**src/rtl/ir_key_event.sv**
```systemverilog
// NEC frame validator and key event generator (press pulse, held level, buttons, mute).
// Optional custom-code check is compiled in with `define IR_CUSTOM_CHECK_EN.
module ir_key_event #(
    parameter int unsigned CLK_HZ          = 50_000_000,
    parameter int unsigned HOLD_TIMEOUT_MS = 120,
    parameter logic [15:0] CUSTOM_CODE     = 16'h0000
) (
    input  logic        clk,
    input  logic        reset,
    input  logic        data_ready,
    input  logic [31:0] ir_data,
    output logic        key_valid,
    output logic [7:0]  key_code,
    output logic        key_held,
    output logic [3:0]  button,
    output logic        mute,
    output logic [7:0]  err_count
);

    localparam int unsigned TIMEOUT_CYC = CLK_HZ / 1000 * HOLD_TIMEOUT_MS;
    localparam int unsigned TW          = $clog2(TIMEOUT_CYC + 1);

    typedef enum logic [1:0] {IDLE, PRESSED, HELD} state_t;

    state_t        state_q, state_d;
    logic [TW-1:0] timer_q, timer_d;
    logic          dr_q, dr_d;
    logic          frame_evt_q, frame_evt_d;
    logic [31:0]   frame_q, frame_d;
    logic          acc_q, acc_d;
    logic          rej_q, rej_d;
    logic [7:0]    cand_q, cand_d;
    logic          key_valid_q, key_valid_d;
    logic [7:0]    key_code_q, key_code_d;
    logic          key_held_q, key_held_d;
    logic [3:0]    button_q, button_d;
    logic          mute_q, mute_d;
    logic [7:0]    err_count_q, err_count_d;
    logic          custom_ok;
    logic          frame_ok;
    logic          new_press;

`ifdef IR_CUSTOM_CHECK_EN
    assign custom_ok = (frame_q[15:0] == CUSTOM_CODE);
`else
    logic unused_custom;
    assign custom_ok     = 1'b1;
    assign unused_custom = ^{frame_q[15:0], CUSTOM_CODE};
`endif

    assign frame_ok = (frame_q[31:24] == ~frame_q[23:16]) && custom_ok;

    always_comb begin
        dr_d        = data_ready;
        frame_evt_d = data_ready & ~dr_q;
        frame_d     = frame_evt_d ? ir_data : frame_q;
        acc_d       = frame_evt_q & frame_ok;
        rej_d       = frame_evt_q & ~frame_ok;
        cand_d      = frame_q[23:16];

        state_d     = state_q;
        timer_d     = timer_q;
        key_valid_d = 1'b0;
        button_d    = '0;
        key_code_d  = key_code_q;
        key_held_d  = key_held_q;
        mute_d      = mute_q;
        err_count_d = (rej_q && err_count_q != 8'hFF) ? err_count_q + 8'd1 : err_count_q;
        new_press   = 1'b0;

        case (state_q)
            IDLE: new_press = acc_q;
            PRESSED, HELD: begin
                if (acc_q) begin
                    if (cand_q == key_code_q) begin
                        key_held_d = 1'b1;
                        state_d    = HELD;
                        timer_d    = TW'(TIMEOUT_CYC);
                    end else begin
                        new_press = 1'b1;
                    end
                // Expiry is taken as the count reaches zero, so the press ends
                // exactly TIMEOUT_CYC cycles after the last accepted frame.
                end else if (timer_q > TW'(1)) begin
                    timer_d = timer_q - TW'(1);
                end else begin
                    timer_d    = '0;
                    key_held_d = 1'b0;
                    state_d    = IDLE;
                end
            end
            default: state_d = IDLE;
        endcase

        if (new_press) begin
            key_valid_d = 1'b1;
            key_code_d  = cand_q;
            key_held_d  = 1'b0;
            state_d     = PRESSED;
            timer_d     = TW'(TIMEOUT_CYC);
            for (int unsigned i = 0; i < 4; i++) begin
                button_d[i] = (cand_q == 8'(i + 1));
            end
            if (cand_q == 8'h0C) begin
                mute_d = ~mute_q;
            end
        end
    end

    always_ff @(posedge clk) begin
        if (reset) begin
            state_q     <= IDLE;
            timer_q     <= '0;
            dr_q        <= 1'b0;
            frame_evt_q <= 1'b0;
            frame_q     <= '0;
            acc_q       <= 1'b0;
            rej_q       <= 1'b0;
            cand_q      <= '0;
            key_valid_q <= 1'b0;
            key_code_q  <= '0;
            key_held_q  <= 1'b0;
            button_q    <= '0;
            mute_q      <= 1'b0;
            err_count_q <= '0;
        end else begin
            state_q     <= state_d;
            timer_q     <= timer_d;
            dr_q        <= dr_d;
            frame_evt_q <= frame_evt_d;
            frame_q     <= frame_d;
            acc_q       <= acc_d;
            rej_q       <= rej_d;
            cand_q      <= cand_d;
            key_valid_q <= key_valid_d;
            key_code_q  <= key_code_d;
            key_held_q  <= key_held_d;
            button_q    <= button_d;
            mute_q      <= mute_d;
            err_count_q <= err_count_d;
        end
    end

    assign key_valid = key_valid_q;
    assign key_code  = key_code_q;
    assign key_held  = key_held_q;
    assign button    = button_q;
    assign mute      = mute_q;
    assign err_count = err_count_q;

endmodule

```
**config.mk**
```make
export PLATFORM = asap7
export DESIGN_NAME = ir_key_event
export DESIGN_NICKNAME = d
export VERILOG_FILES = /design/src/rtl/ir_key_event.sv
export SDC_FILE = /design/constraint.sdc
export NUM_CORES = 1
export LEC_CHECK = 0
export BUFFER_PORTS_ARGS = -buffer_cell BUFx4_ASAP7_75t_R
export CAP_MARGIN = 20
export CELL_PAD_IN_SITES_DETAIL_PLACEMENT = 1
export CELL_PAD_IN_SITES_GLOBAL_PLACEMENT = 1
export CORE_ASPECT_RATIO = 0.9
export CORE_UTILIZATION = 45
export CORNER = TC
export CTS_CLUSTER_DIAMETER = 40
export CTS_CLUSTER_SIZE = 28
export DETAILED_ROUTE_END_ITERATION = 8
export PLACE_DENSITY_LB_ADDON = 0.1
export SYNTH_ARGS = -nofsm -noshare
export SYNTH_HDL_FRONTEND = slang
export SYNTH_SLANG_ARGS = --single-unit
export TNS_END_PERCENT = 30
```
**constraint.sdc**
```tcl
# times in ps, capacitances in fF
create_clock -name clk -period 480 [get_ports clk]
set_input_delay 120 -clock clk [delete_from_list [all_inputs] [get_ports clk]]
set_output_delay 120 -clock clk [all_outputs]
set_load 1 [all_outputs]
```
==> flow_metrics.py, run 1 <==
metrics = {
    "clock_network": {
        "cts_root_buffer": "BUFx4",
        "cts_post_setup_buffers_inserted": 0,
        "clk_path_buf_depth": 2,
        "clk_transition_reported_paths_ps": 29,
        "cts_tree": "done",
        "clk_latency_ps": 66,
        "cts_buffers": 9,
        "cts.sinks": 76,
        "ctsHoldBuffers": 0,
        "htreeDepth": 3,
        "post_cts_resized": 0,
    },
    "route": {
        "drc_errors": 0,
        "first_pass_iters": 4,
        "wl_m2_um": 463,
        "wl_m3_um": 500,
        "viasPerCell": 7.00,
        "antenna_left": 0,
        "num_vias": 3649,
        "drt_iter0_drc": 89,
        "m4_length_um": 71,
        "wl_mm": 1.05,
        "wl_per_cell_um": 2.02,
    },
    "timing": {
        "grt_setup_unrepaired": "false",
        "tightest_slew_ps": 111,
        "hold_viol": 0,
        "period_share_pct": 71.5,
        "fin_ws_ps": 137,
        "totalNegativeSetupSlack_ps": 0,
        "slew_viol_final": 0,
        "holdWs_ps": 49.9,
        "finalSetupViolations": 0,
        "slew_headroom_pct": 65.4,
        "fmax_mhz": 2910,
        "skew_ps": 4.34,
        "period_needed_ps": 343,
    },
    "setup_path": {
        "cp_max_fo": 18,
        "start_kind": "flip-flop",
        "critPathCaptureType": "flip-flop",
        "cp.arrival_ps": 396,
        "crit_type": "flip-flop to flip-flop",
        "worstPathRequired_ps": 533,
    },
    "grt": {
        "globalRouteTotalUtil_pct": 7.78,
        "grt_pass1_vias": 3637,
        "grt-ovfl-total": 0,
        "grt_max_degree": 28,
        "grt_pass1_wl_mm": 1.76,
    },
    "synth": {
        "synth_compound_area_share_pct": 21.9,
        "syn_inst": 404,
        "ys_seq_area_share_pct": 39.7,
        "yosys_warnings": 1,
        "synthDistinctLibCells": 37,
        "synth_xor_area_share_pct": 9.77,
        "synth_adder_area_share_pct": 0,
        "synthFlopType": "DFFHQNx1",
        "netlist_area_um2": 55.8,
        "synth.avg_cell_area_um2": 0.138,
        "synth_comb_area_leader": "simple AND/OR/NAND/NOR gates",
        "ys_ff_latch": 76,
        "async_flop_share_pct": 0,
        "yosys.area_share.simple_pct": 22.3,
        "synth_nets": 439,
    },
    "power_and_ir_drop": {
        "pwr_density_cell_nw_per_um2": 5870,
        "vdd_drop_max_mv": 2.22,
        "leakagePower_uw": 0.0646,
    },
    "placed_design": {
        "place.gp.congestion": 0.524,
        "place_ws_ps": 138,
        "dpl_cell_area_um2": 60.9,
        "dp_hpwl_um": 741,
        "port_buffers": 41,
    },
    "floorplan": {
        "die_h_um": 12.6,
        "start_util_pct": 46.6,
        "die_area_um2": 173,
        "fp-row-count": 38,
        "io_pins": 58,
        "coreArea_um2": 120,
        "die-width_um": 13.7,
    },
    "flow_run": {
        "cap_violations": 0,
    },
    "layout": {
        "nNetsFinal": 475,
        "drive_above_1_share_pct": 36.0,
        "antenna_cells": 0,
        "areaGrowthSynthToFinish_pct": 14.3,
        "final_area_um2": 63.8,
    },
    "min_path": {
        "hp-class": "flip-flop to flip-flop",
    },
    "status": {
        "status": "finished, final reports clean",
    },
}
-- cell type report --
cell class	instances	area, um2
Tap cell	76	2.22
Clock buffer	10	1.36
Clock inverter	6	1.57
Sequential cell	76	22.2
Timing Repair Buffer	43	4.36
Fill cell	763	55.8
Inverter	45	2.04
Multi-Input combinational cell	265	30.1
-- sequential cells by signal (all words and copies together) (netlist names), 2 cells and up --
name       cells
key_code       8
err_count      8
state_q        2
timer_q       23
cand_q         8
button         4
frame_q       16
-- critical path: stages (launching register included) --
cell and delay [ps]:
DFFHQNx1 72, XOR2x2 73, AND2x4 34, OAI21x1 33, AO21x1 60, INVx6 21, AND4x1 33
-- report_power, final --
| part | leakage (uW) | internal, uW | switching [uW] |
|---|---|---|---|
| clock | 0.00272 | 64.6 | 82.5 |
| combinational | 0.0450 | 17.6 | 12.6 |
| sequential | 0.0168 | 192 | 5.41 |
-- path summary, 6_finish.rpt --
path	from	endpoint	slack, ps	cells past startpoint
hold / removal	frame_evt_q	rej_q	50	1
hold reg to reg	frame_evt_q	rej_q	50	1
setup / recovery	state_q[1]	button[1]	137	6
setup reg to reg	state_q[1]	button[1]	137	6
-- synth_stat cells (8+ instances only) --
| cell | count | area [um2] |
|---|---|---|
| AND2x2 | 17 | 1.49 |
| NAND2x1 | 25 | 2.19 |
| AND3x1 | 19 | 1.66 |
| OA22x2 | 8 | 1.17 |
| OAI21x1 | 12 | 1.40 |
| XNOR2x2 | 17 | 2.73 |
| AO21x1 | 24 | 2.10 |
| NOR2x1 | 14 | 1.22 |
| OA211x2 | 13 | 1.52 |
| OA21x2 | 17 | 1.74 |
| XOR2x2 | 17 | 2.73 |
| AND4x1 | 23 | 2.35 |
| AOI21x1 | 10 | 1.17 |
| BUFx2 | 13 | 0.948 |
| DFFHQNx1 | 76 | 22.2 |
| INVx1 | 44 | 1.92 |
-- cells in the final DEF (no fill, tap or decap), types with 3 or more instances in the layout --
cell type,instances
BUFx4,50
AOI21x1,10
OA22x2,8
AO32x1,4
OR4x1,7
OA21x2,17
NOR2x1,14
NAND2x1,25
AND4x2,3
DFFHQNx1,76
AND5x1,7
OAI22x1,4
CKINVDCx6p67,3
OAI21x1,12
AOI211x1,4
AND2x2,17
XNOR2x2,17
AO21x1,24
XOR2x2,17
AND4x1,23
INVx1,44
OR3x1,6
OA211x2,13
AND3x1,19
-- cell families after synthesis --
kind of cell	after synthesis
compound gates	103
xor+xnor	34
buf+inv	63
flops	76
simple gates	128
-- metrics by stage --
| step | instances | utilization [%] | total power [uW] |
|---|---|---|---|
| after detailed placement | 505 | 50.9 | 236 |
| after global routing | 521 | 53.3 | 385 |
| after CTS | 521 | 53.3 | 378 |
| after floorplan | 404 | - | 229 |
| final | 521 | 53.3 | 375 |
| after global placement | 505 | 50.9 | 236 |
-- metal layers --
| metal | global-route usage (%) | share of wire [%] |
|---|---|---|
| M7 | 0 | 0 |
| M6 | 0 | 0 |
| M5 | 1.57 | 1.7 |
| M4 | 3.48 | 6.7 |
| M3 | 14.7 | 47 |
| M2 | 18.3 | 44 |
No activity file was read; power rests on OpenSTA's default activity.
==> run 2: changes to the inputs <==
--- a/config.mk
+++ b/config.mk
@@ -10,7 +10,7 @@
 export CELL_PAD_IN_SITES_DETAIL_PLACEMENT = 1
 export CELL_PAD_IN_SITES_GLOBAL_PLACEMENT = 1
 export CORE_ASPECT_RATIO = 0.9
-export CORE_UTILIZATION = 45
+export CORE_UTILIZATION = 42
 export CORNER = TC
 export CTS_CLUSTER_DIAMETER = 40
 export CTS_CLUSTER_SIZE = 28
==> constraint.sdc (replaced) <==
# times in ps, capacitances in fF
create_clock -name clk -period 290 [get_ports clk]
set_input_delay 72.5 -clock clk [delete_from_list [all_inputs] [get_ports clk]]
set_output_delay 72.5 -clock clk [all_outputs]
set_load 1 [all_outputs]
==> flow_metrics.py, run 2 (synthesis results as in run 1) <==
metrics = {
    "flow_run": {
        "cap_violations": 0,
    },
    "floorplan": {
        "io_pins": 58,
        "die_area_um2": 183,
        "start_util_pct": 42.7,
        "die-width_um": 14.2,
        "fp-row-count": 40,
        "coreArea_um2": 131,
        "die_h_um": 12.9,
    },
    "layout": {
        "nNetsFinal": 521,
        "largest_reg_flops": 23,
        "final_cells": 571,
        "layout_commonest_cell": "DFFHQNx1",
        "antenna_cells": 0,
        "multi_input_area_um2": 30.1,
        "final_area_um2": 67.1,
        "regMostFlops": "timer_q",
        "drive_above_1_share_pct": 42.0,
        "layout_common_cells": "76 x DFFHQNx1, 50 x BUFx4, 46 x BUFx3",
        "fill_cells": 848,
        "ff_latch_area_um2": 22.2,
        "top_regs": "timer_q: 23 flops, frame_q: 16 flops",
        "areaGrowthSynthToFinish_pct": 20.2,
    },
    "clock_network": {
        "cts.sinks": 76,
        "clk_path_buf_depth": 2,
        "post_cts_resized": 0,
        "htreeDepth": 3,
        "clk_transition_reported_paths_ps": 26,
        "cts_root_buffer": "BUFx4",
        "ctsHoldBuffers": 0,
        "cts_tree": "done",
        "clk_latency_ps": 66,
        "cts_buffers": 9,
    },
    "route": {
        "first_pass_iters": 3,
        "wl_per_cell_um": 1.93,
        "viasPerCell": 6.87,
        "antenna_left": 0,
        "num_vias": 3922,
        "wl_mm": 1.10,
        "drc_errors": 0,
        "drt_iter0_drc": 66,
    },
    "timing": {
        "tightest_slew_ps": 85.5,
        "period_share_pct": 95.5,
        "finalSetupViolations": 0,
        "slew_viol_final": 0,
        "hold_viol": 0,
        "totalNegativeSetupSlack_ps": 0,
        "fmax_mhz": 3610,
        "skew_ps": 4.94,
        "holdWs_ps": 28.3,
        "grt_setup_unrepaired": "false",
        "period_needed_ps": 277,
        "slew_headroom_pct": 73.3,
    },
    "placed_design": {
        "dpl_cell_area_um2": 65.0,
        "port_buffers": 41,
        "dp_hpwl_um": 831,
        "place.gp.congestion": 0.524,
        "dp_cells": 553,
    },
    "status": {
        "status": "finished, final reports clean",
    },
    "setup_path": {
        "critPathCaptureType": "flip-flop",
        "cp_max_fo": 10,
        "path_cells": "AND4x2 > AND4x1 > AOI21x1 > AO221x1 > AND2x2",
        "crit_type": "flip-flop to flip-flop",
        "cp.arrival_ps": 339,
        "worstPathRequired_ps": 352,
        "crit_path_top_delay_cell": "DFFHQNx1",
        "start_kind": "flip-flop",
        "slowest_delay_ps": 70,
    },
    "grt": {
        "globalRouteTotalUtil_pct": 7.76,
        "grt_pass1_wl_mm": 1.81,
        "grt_max_degree": 27,
        "grt-ovfl-total": 0,
        "grt_pass1_vias": 3894,
    },
    "power_and_ir_drop": {
        "leakagePower_uw": 0.0731,
        "vdd_drop_max_mv": 3.44,
        "power_uw": 591,
        "pwr_density_cell_nw_per_um2": 8800,
    },
    "min_path": {
        "hp-class": "primary input to flip-flop",
    },
}
==> run 2: layout make-up <==
class	instances	area share [%]
clock buffer	11	1.85
clock inverter	5	1.06
inverter	45	3.04
multi-input combinational	265	44.9
sequential	76	33.0
tap	80	3.48
timing repair buffer	89	12.7
==> run 2: critical path: cells and delay by family, from the launching register on <==
kind	cells	cell delay, ps
compound gates	2	76
simple gates	3	125
flops	1	70
==> run 2: per-layer routing <==
layer	routed length, um	GRT usage, %	vias up
M1	-	-	1582
M2	489	17.9	2182
M3	516	15.1	131
M4	69	3.01	27
M5	26	2.00	0
M6	0	0	0
M7	0	0	-
==> run 2: path summary, 6_finish.rpt <==
check | start | endpoint | slack, ps | depth (start not counted)
worst min-delay path | reset | state_q[0] | 28 | 2
worst max register to register | timer_q[9] | timer_q[16] | 13 | 5
worst min register to register | frame_evt_q | rej_q | 53 | 1
worst max-delay path | timer_q[9] | timer_q[16] | 13 | 5
==> run 2: metrics by stage <==
stage | util (%) | setup slack (ps)
after floorplan | - | 21.2
after global placement | 49.7 | 10.4
after detailed placement | 49.7 | 8.72
after CTS | 51.2 | 2.67
after global routing | 51.4 | 3.67
final | 51.4 | 13.1
==> run 2: repair_timing <==
action | in CTS | in global routing
endpoints found under the setup margin | 0 | 7
hold endpoints to repair | 0 | 0
setup buffers | 0 | 2
==> run 2: power by group <==
| group | leakage (uW) | switching [uW] | total, uW | internal [uW] |
|---|---|---|---|---|
| Combinational | 0.0542 | 22.3 | 55.3 | 33.0 |
| Sequential | 0.0168 | 8.19 | 326 | 318 |
| Clock | 0.00215 | 122 | 209 | 87.2 |
==> run 3: changes to the inputs <==
--- a/config.mk
+++ b/config.mk
@@ -5,16 +5,16 @@
 export SDC_FILE = /design/constraint.sdc
 export NUM_CORES = 1
 export LEC_CHECK = 0
-export BUFFER_PORTS_ARGS = -buffer_cell BUFx4_ASAP7_75t_R
 export CAP_MARGIN = 20
 export CELL_PAD_IN_SITES_DETAIL_PLACEMENT = 1
 export CELL_PAD_IN_SITES_GLOBAL_PLACEMENT = 1
 export CORE_ASPECT_RATIO = 0.9
-export CORE_UTILIZATION = 42
+export CORE_UTILIZATION = 45
 export CORNER = TC
 export CTS_CLUSTER_DIAMETER = 40
 export CTS_CLUSTER_SIZE = 28
 export DETAILED_ROUTE_END_ITERATION = 8
+export DONT_BUFFER_PORTS = 1
 export PLACE_DENSITY_LB_ADDON = 0.1
 export SYNTH_ARGS = -nofsm -noshare
 export SYNTH_HDL_FRONTEND = slang
==> constraint.sdc (replaced) <==
# times in ps, capacitances in fF
create_clock -name clk -period 350 [get_ports clk]
set_input_delay 87.5 -clock clk [delete_from_list [all_inputs] [get_ports clk]]
set_output_delay 87.5 -clock clk [all_outputs]
set_load 1 [all_outputs]
==> flow_metrics.py, run 3 (synthesis results as in run 1) <==
metrics = {
    "status": {
        "status": "finished, final reports clean",
    },
    "power_and_ir_drop": {
        "swShare_pct": 26.6,
        "pwr-share-clk_pct": 34.5,
        "pwr_density_cell_nw_per_um2": 7860,
        "p_comb_share_pct": 7.4,
        "p_seq_share_pct": 58.1,
        "p_sw_uw": 124,
        "p_int_uw": 342,
        "vdd_drop_max_mv": 2.54,
        "leakagePower_uw": 0.0586,
    },
    "setup_path": {
        "cp_max_fo": 9,
        "r2r_cells": 6,
        "worstPathRequired_ps": 412,
        "critPathCaptureType": "flip-flop",
        "crit_type": "flip-flop to flip-flop",
        "slowest_delay_ps": 75,
        "start_kind": "flip-flop",
        "path_cells": "XOR2x2 > OR4x1 > OAI21x1 > AO21x1 > INVx6 > AO32x1",
        "crit_path_top_delay_cell": "DFFHQNx1",
        "cp.arrival_ps": 364,
    },
    "placed_design": {
        "port_buffers": 0,
        "dp_cells": 475,
        "place_ws_ps": 53.2,
        "place.gp.congestion": 0.528,
        "dp_hpwl_um": 764,
    },
    "timing": {
        "slew_viol_final": 0,
        "fin_ws_ps": 47.8,
        "totalNegativeSetupSlack_ps": 0,
        "period_share_pct": 86.3,
        "grt_setup_unrepaired": "false",
        "fmax_mhz": 3310,
        "finalSetupViolations": 0,
        "slew_headroom_pct": 53.3,
        "skew_ps": 5.08,
        "holdWs_ps": 15.0,
        "hold_viol": 0,
        "period_needed_ps": 302,
        "tightest_slew_ps": 150,
    },
    "grt": {
        "grt_pass1_vias": 3540,
        "grt_max_degree": 27,
        "globalRouteTotalUtil_pct": 7.81,
        "grt_pass1_wl_mm": 1.75,
        "grt-ovfl-total": 0,
    },
    "min_path": {
        "whs_path_depth": 1,
        "hp-class": "primary input to flip-flop",
    },
    "route": {
        "wl_mm": 1.07,
        "viasPerCell": 7.37,
        "drc_errors": 0,
        "wl_per_cell_um": 2.18,
        "num_vias": 3620,
        "antenna_left": 0,
        "drt_iter0_drc": 72,
        "first_pass_iters": 4,
    },
    "clock_network": {
        "clk_path_buf_depth": 2,
        "clk_transition_reported_paths_ps": 26,
        "cts.sinks": 76,
        "cts_tree": "done",
        "cts_buffers": 9,
        "cts_post_setup_buffers_inserted": 0,
        "post_cts_resized": 0,
        "clk_latency_ps": 67,
        "htreeDepth": 3,
        "ctsHoldBuffers": 0,
        "cts_root_buffer": "BUFx4",
    },
    "layout": {
        "final_cells": 491,
        "regMostFlops": "timer_q",
        "top_regs": "timer_q: 23 flops, frame_q: 16 flops",
        "antenna_cells": 0,
        "layout_commonest_cell": "DFFHQNx1",
        "nNetsFinal": 445,
        "drive_above_1_share_pct": 31.3,
        "largest_reg_flops": 23,
        "areaGrowthSynthToFinish_pct": 6.16,
        "layout_common_cells": "76 x DFFHQNx1, 44 x INVx1, 25 x NAND2x1",
    },
    "floorplan": {
        "io_pins": 58,
        "fp-row-count": 38,
        "die_area_um2": 173,
        "die-width_um": 13.7,
        "start_util_pct": 46.6,
        "die_h_um": 12.6,
        "coreArea_um2": 120,
    },
    "flow_run": {
        "cap_violations": 0,
    },
}
## run 3: metal layers
layer / global-route usage, % / part of all wire [%] / vias to the layer above / wire, um
M1: - / - / 1430 / -
M2: 17.8 / 43 / 2016 / 461
M3: 14.7 / 47 / 145 / 502
M4: 3.55 / 7.4 / 29 / 79
M5: 2.28 / 2.6 / 0 / 28
M6: 0 / 0 / 0 / 0
M7: 0 / 0 / - / 0
## run 3: final cells by class
cell class | count | area (um2)
Fill cell | 777 | 60.4
Multi-Input combinational cell | 265 | 30.1
Sequential cell | 76 | 22.2
Tap cell | 76 | 2.22
Inverter | 45 | 2.04
Timing Repair Buffer | 13 | 1.14
Clock buffer | 10 | 0.991
Clock inverter | 6 | 0.598
## run 3: stage by stage
stage,utilization (%),instance area (um2),total power (uW)
after detailed placement,48.2,57.7,316
after CTS,49.5,59.3,469
after global placement,48.2,57.7,316
final,49.5,59.3,466
after global routing,49.5,59.3,480
after floorplan,-,55.8,314
## run 3: worst max-delay path, delay by kind of cell (launching register included)
kind | cells | cell delay [ps]
buffers and inverters | 1 | 19
AND/OR/NAND/NOR | 1 | 55
AO/OA/AOI/OAI | 3 | 113
XOR/XNOR | 1 | 33
flip-flops | 1 | 75
## run 3: power groups by stage
stage	logic, uW	registers, uW	clock network (uW)
6_report	34.3	271	161
5_1_grt	36.2	271	172
4_1_cts	34.6	271	163
3_5_place_dp	34.4	282	0
3_3_place_gp	34.0	282	0
2_1_floorplan	33.0	281	0
## run 3: worst paths after layout
path / slack [ps] / from / end
hold / removal: 15 / reset / err_count[6]
setup / recovery: 48 / cand_q[3] / key_code[3]
hold reg to reg: 52 / frame_evt_q / rej_q
setup reg to reg: 48 / cand_q[3] / key_code[3]
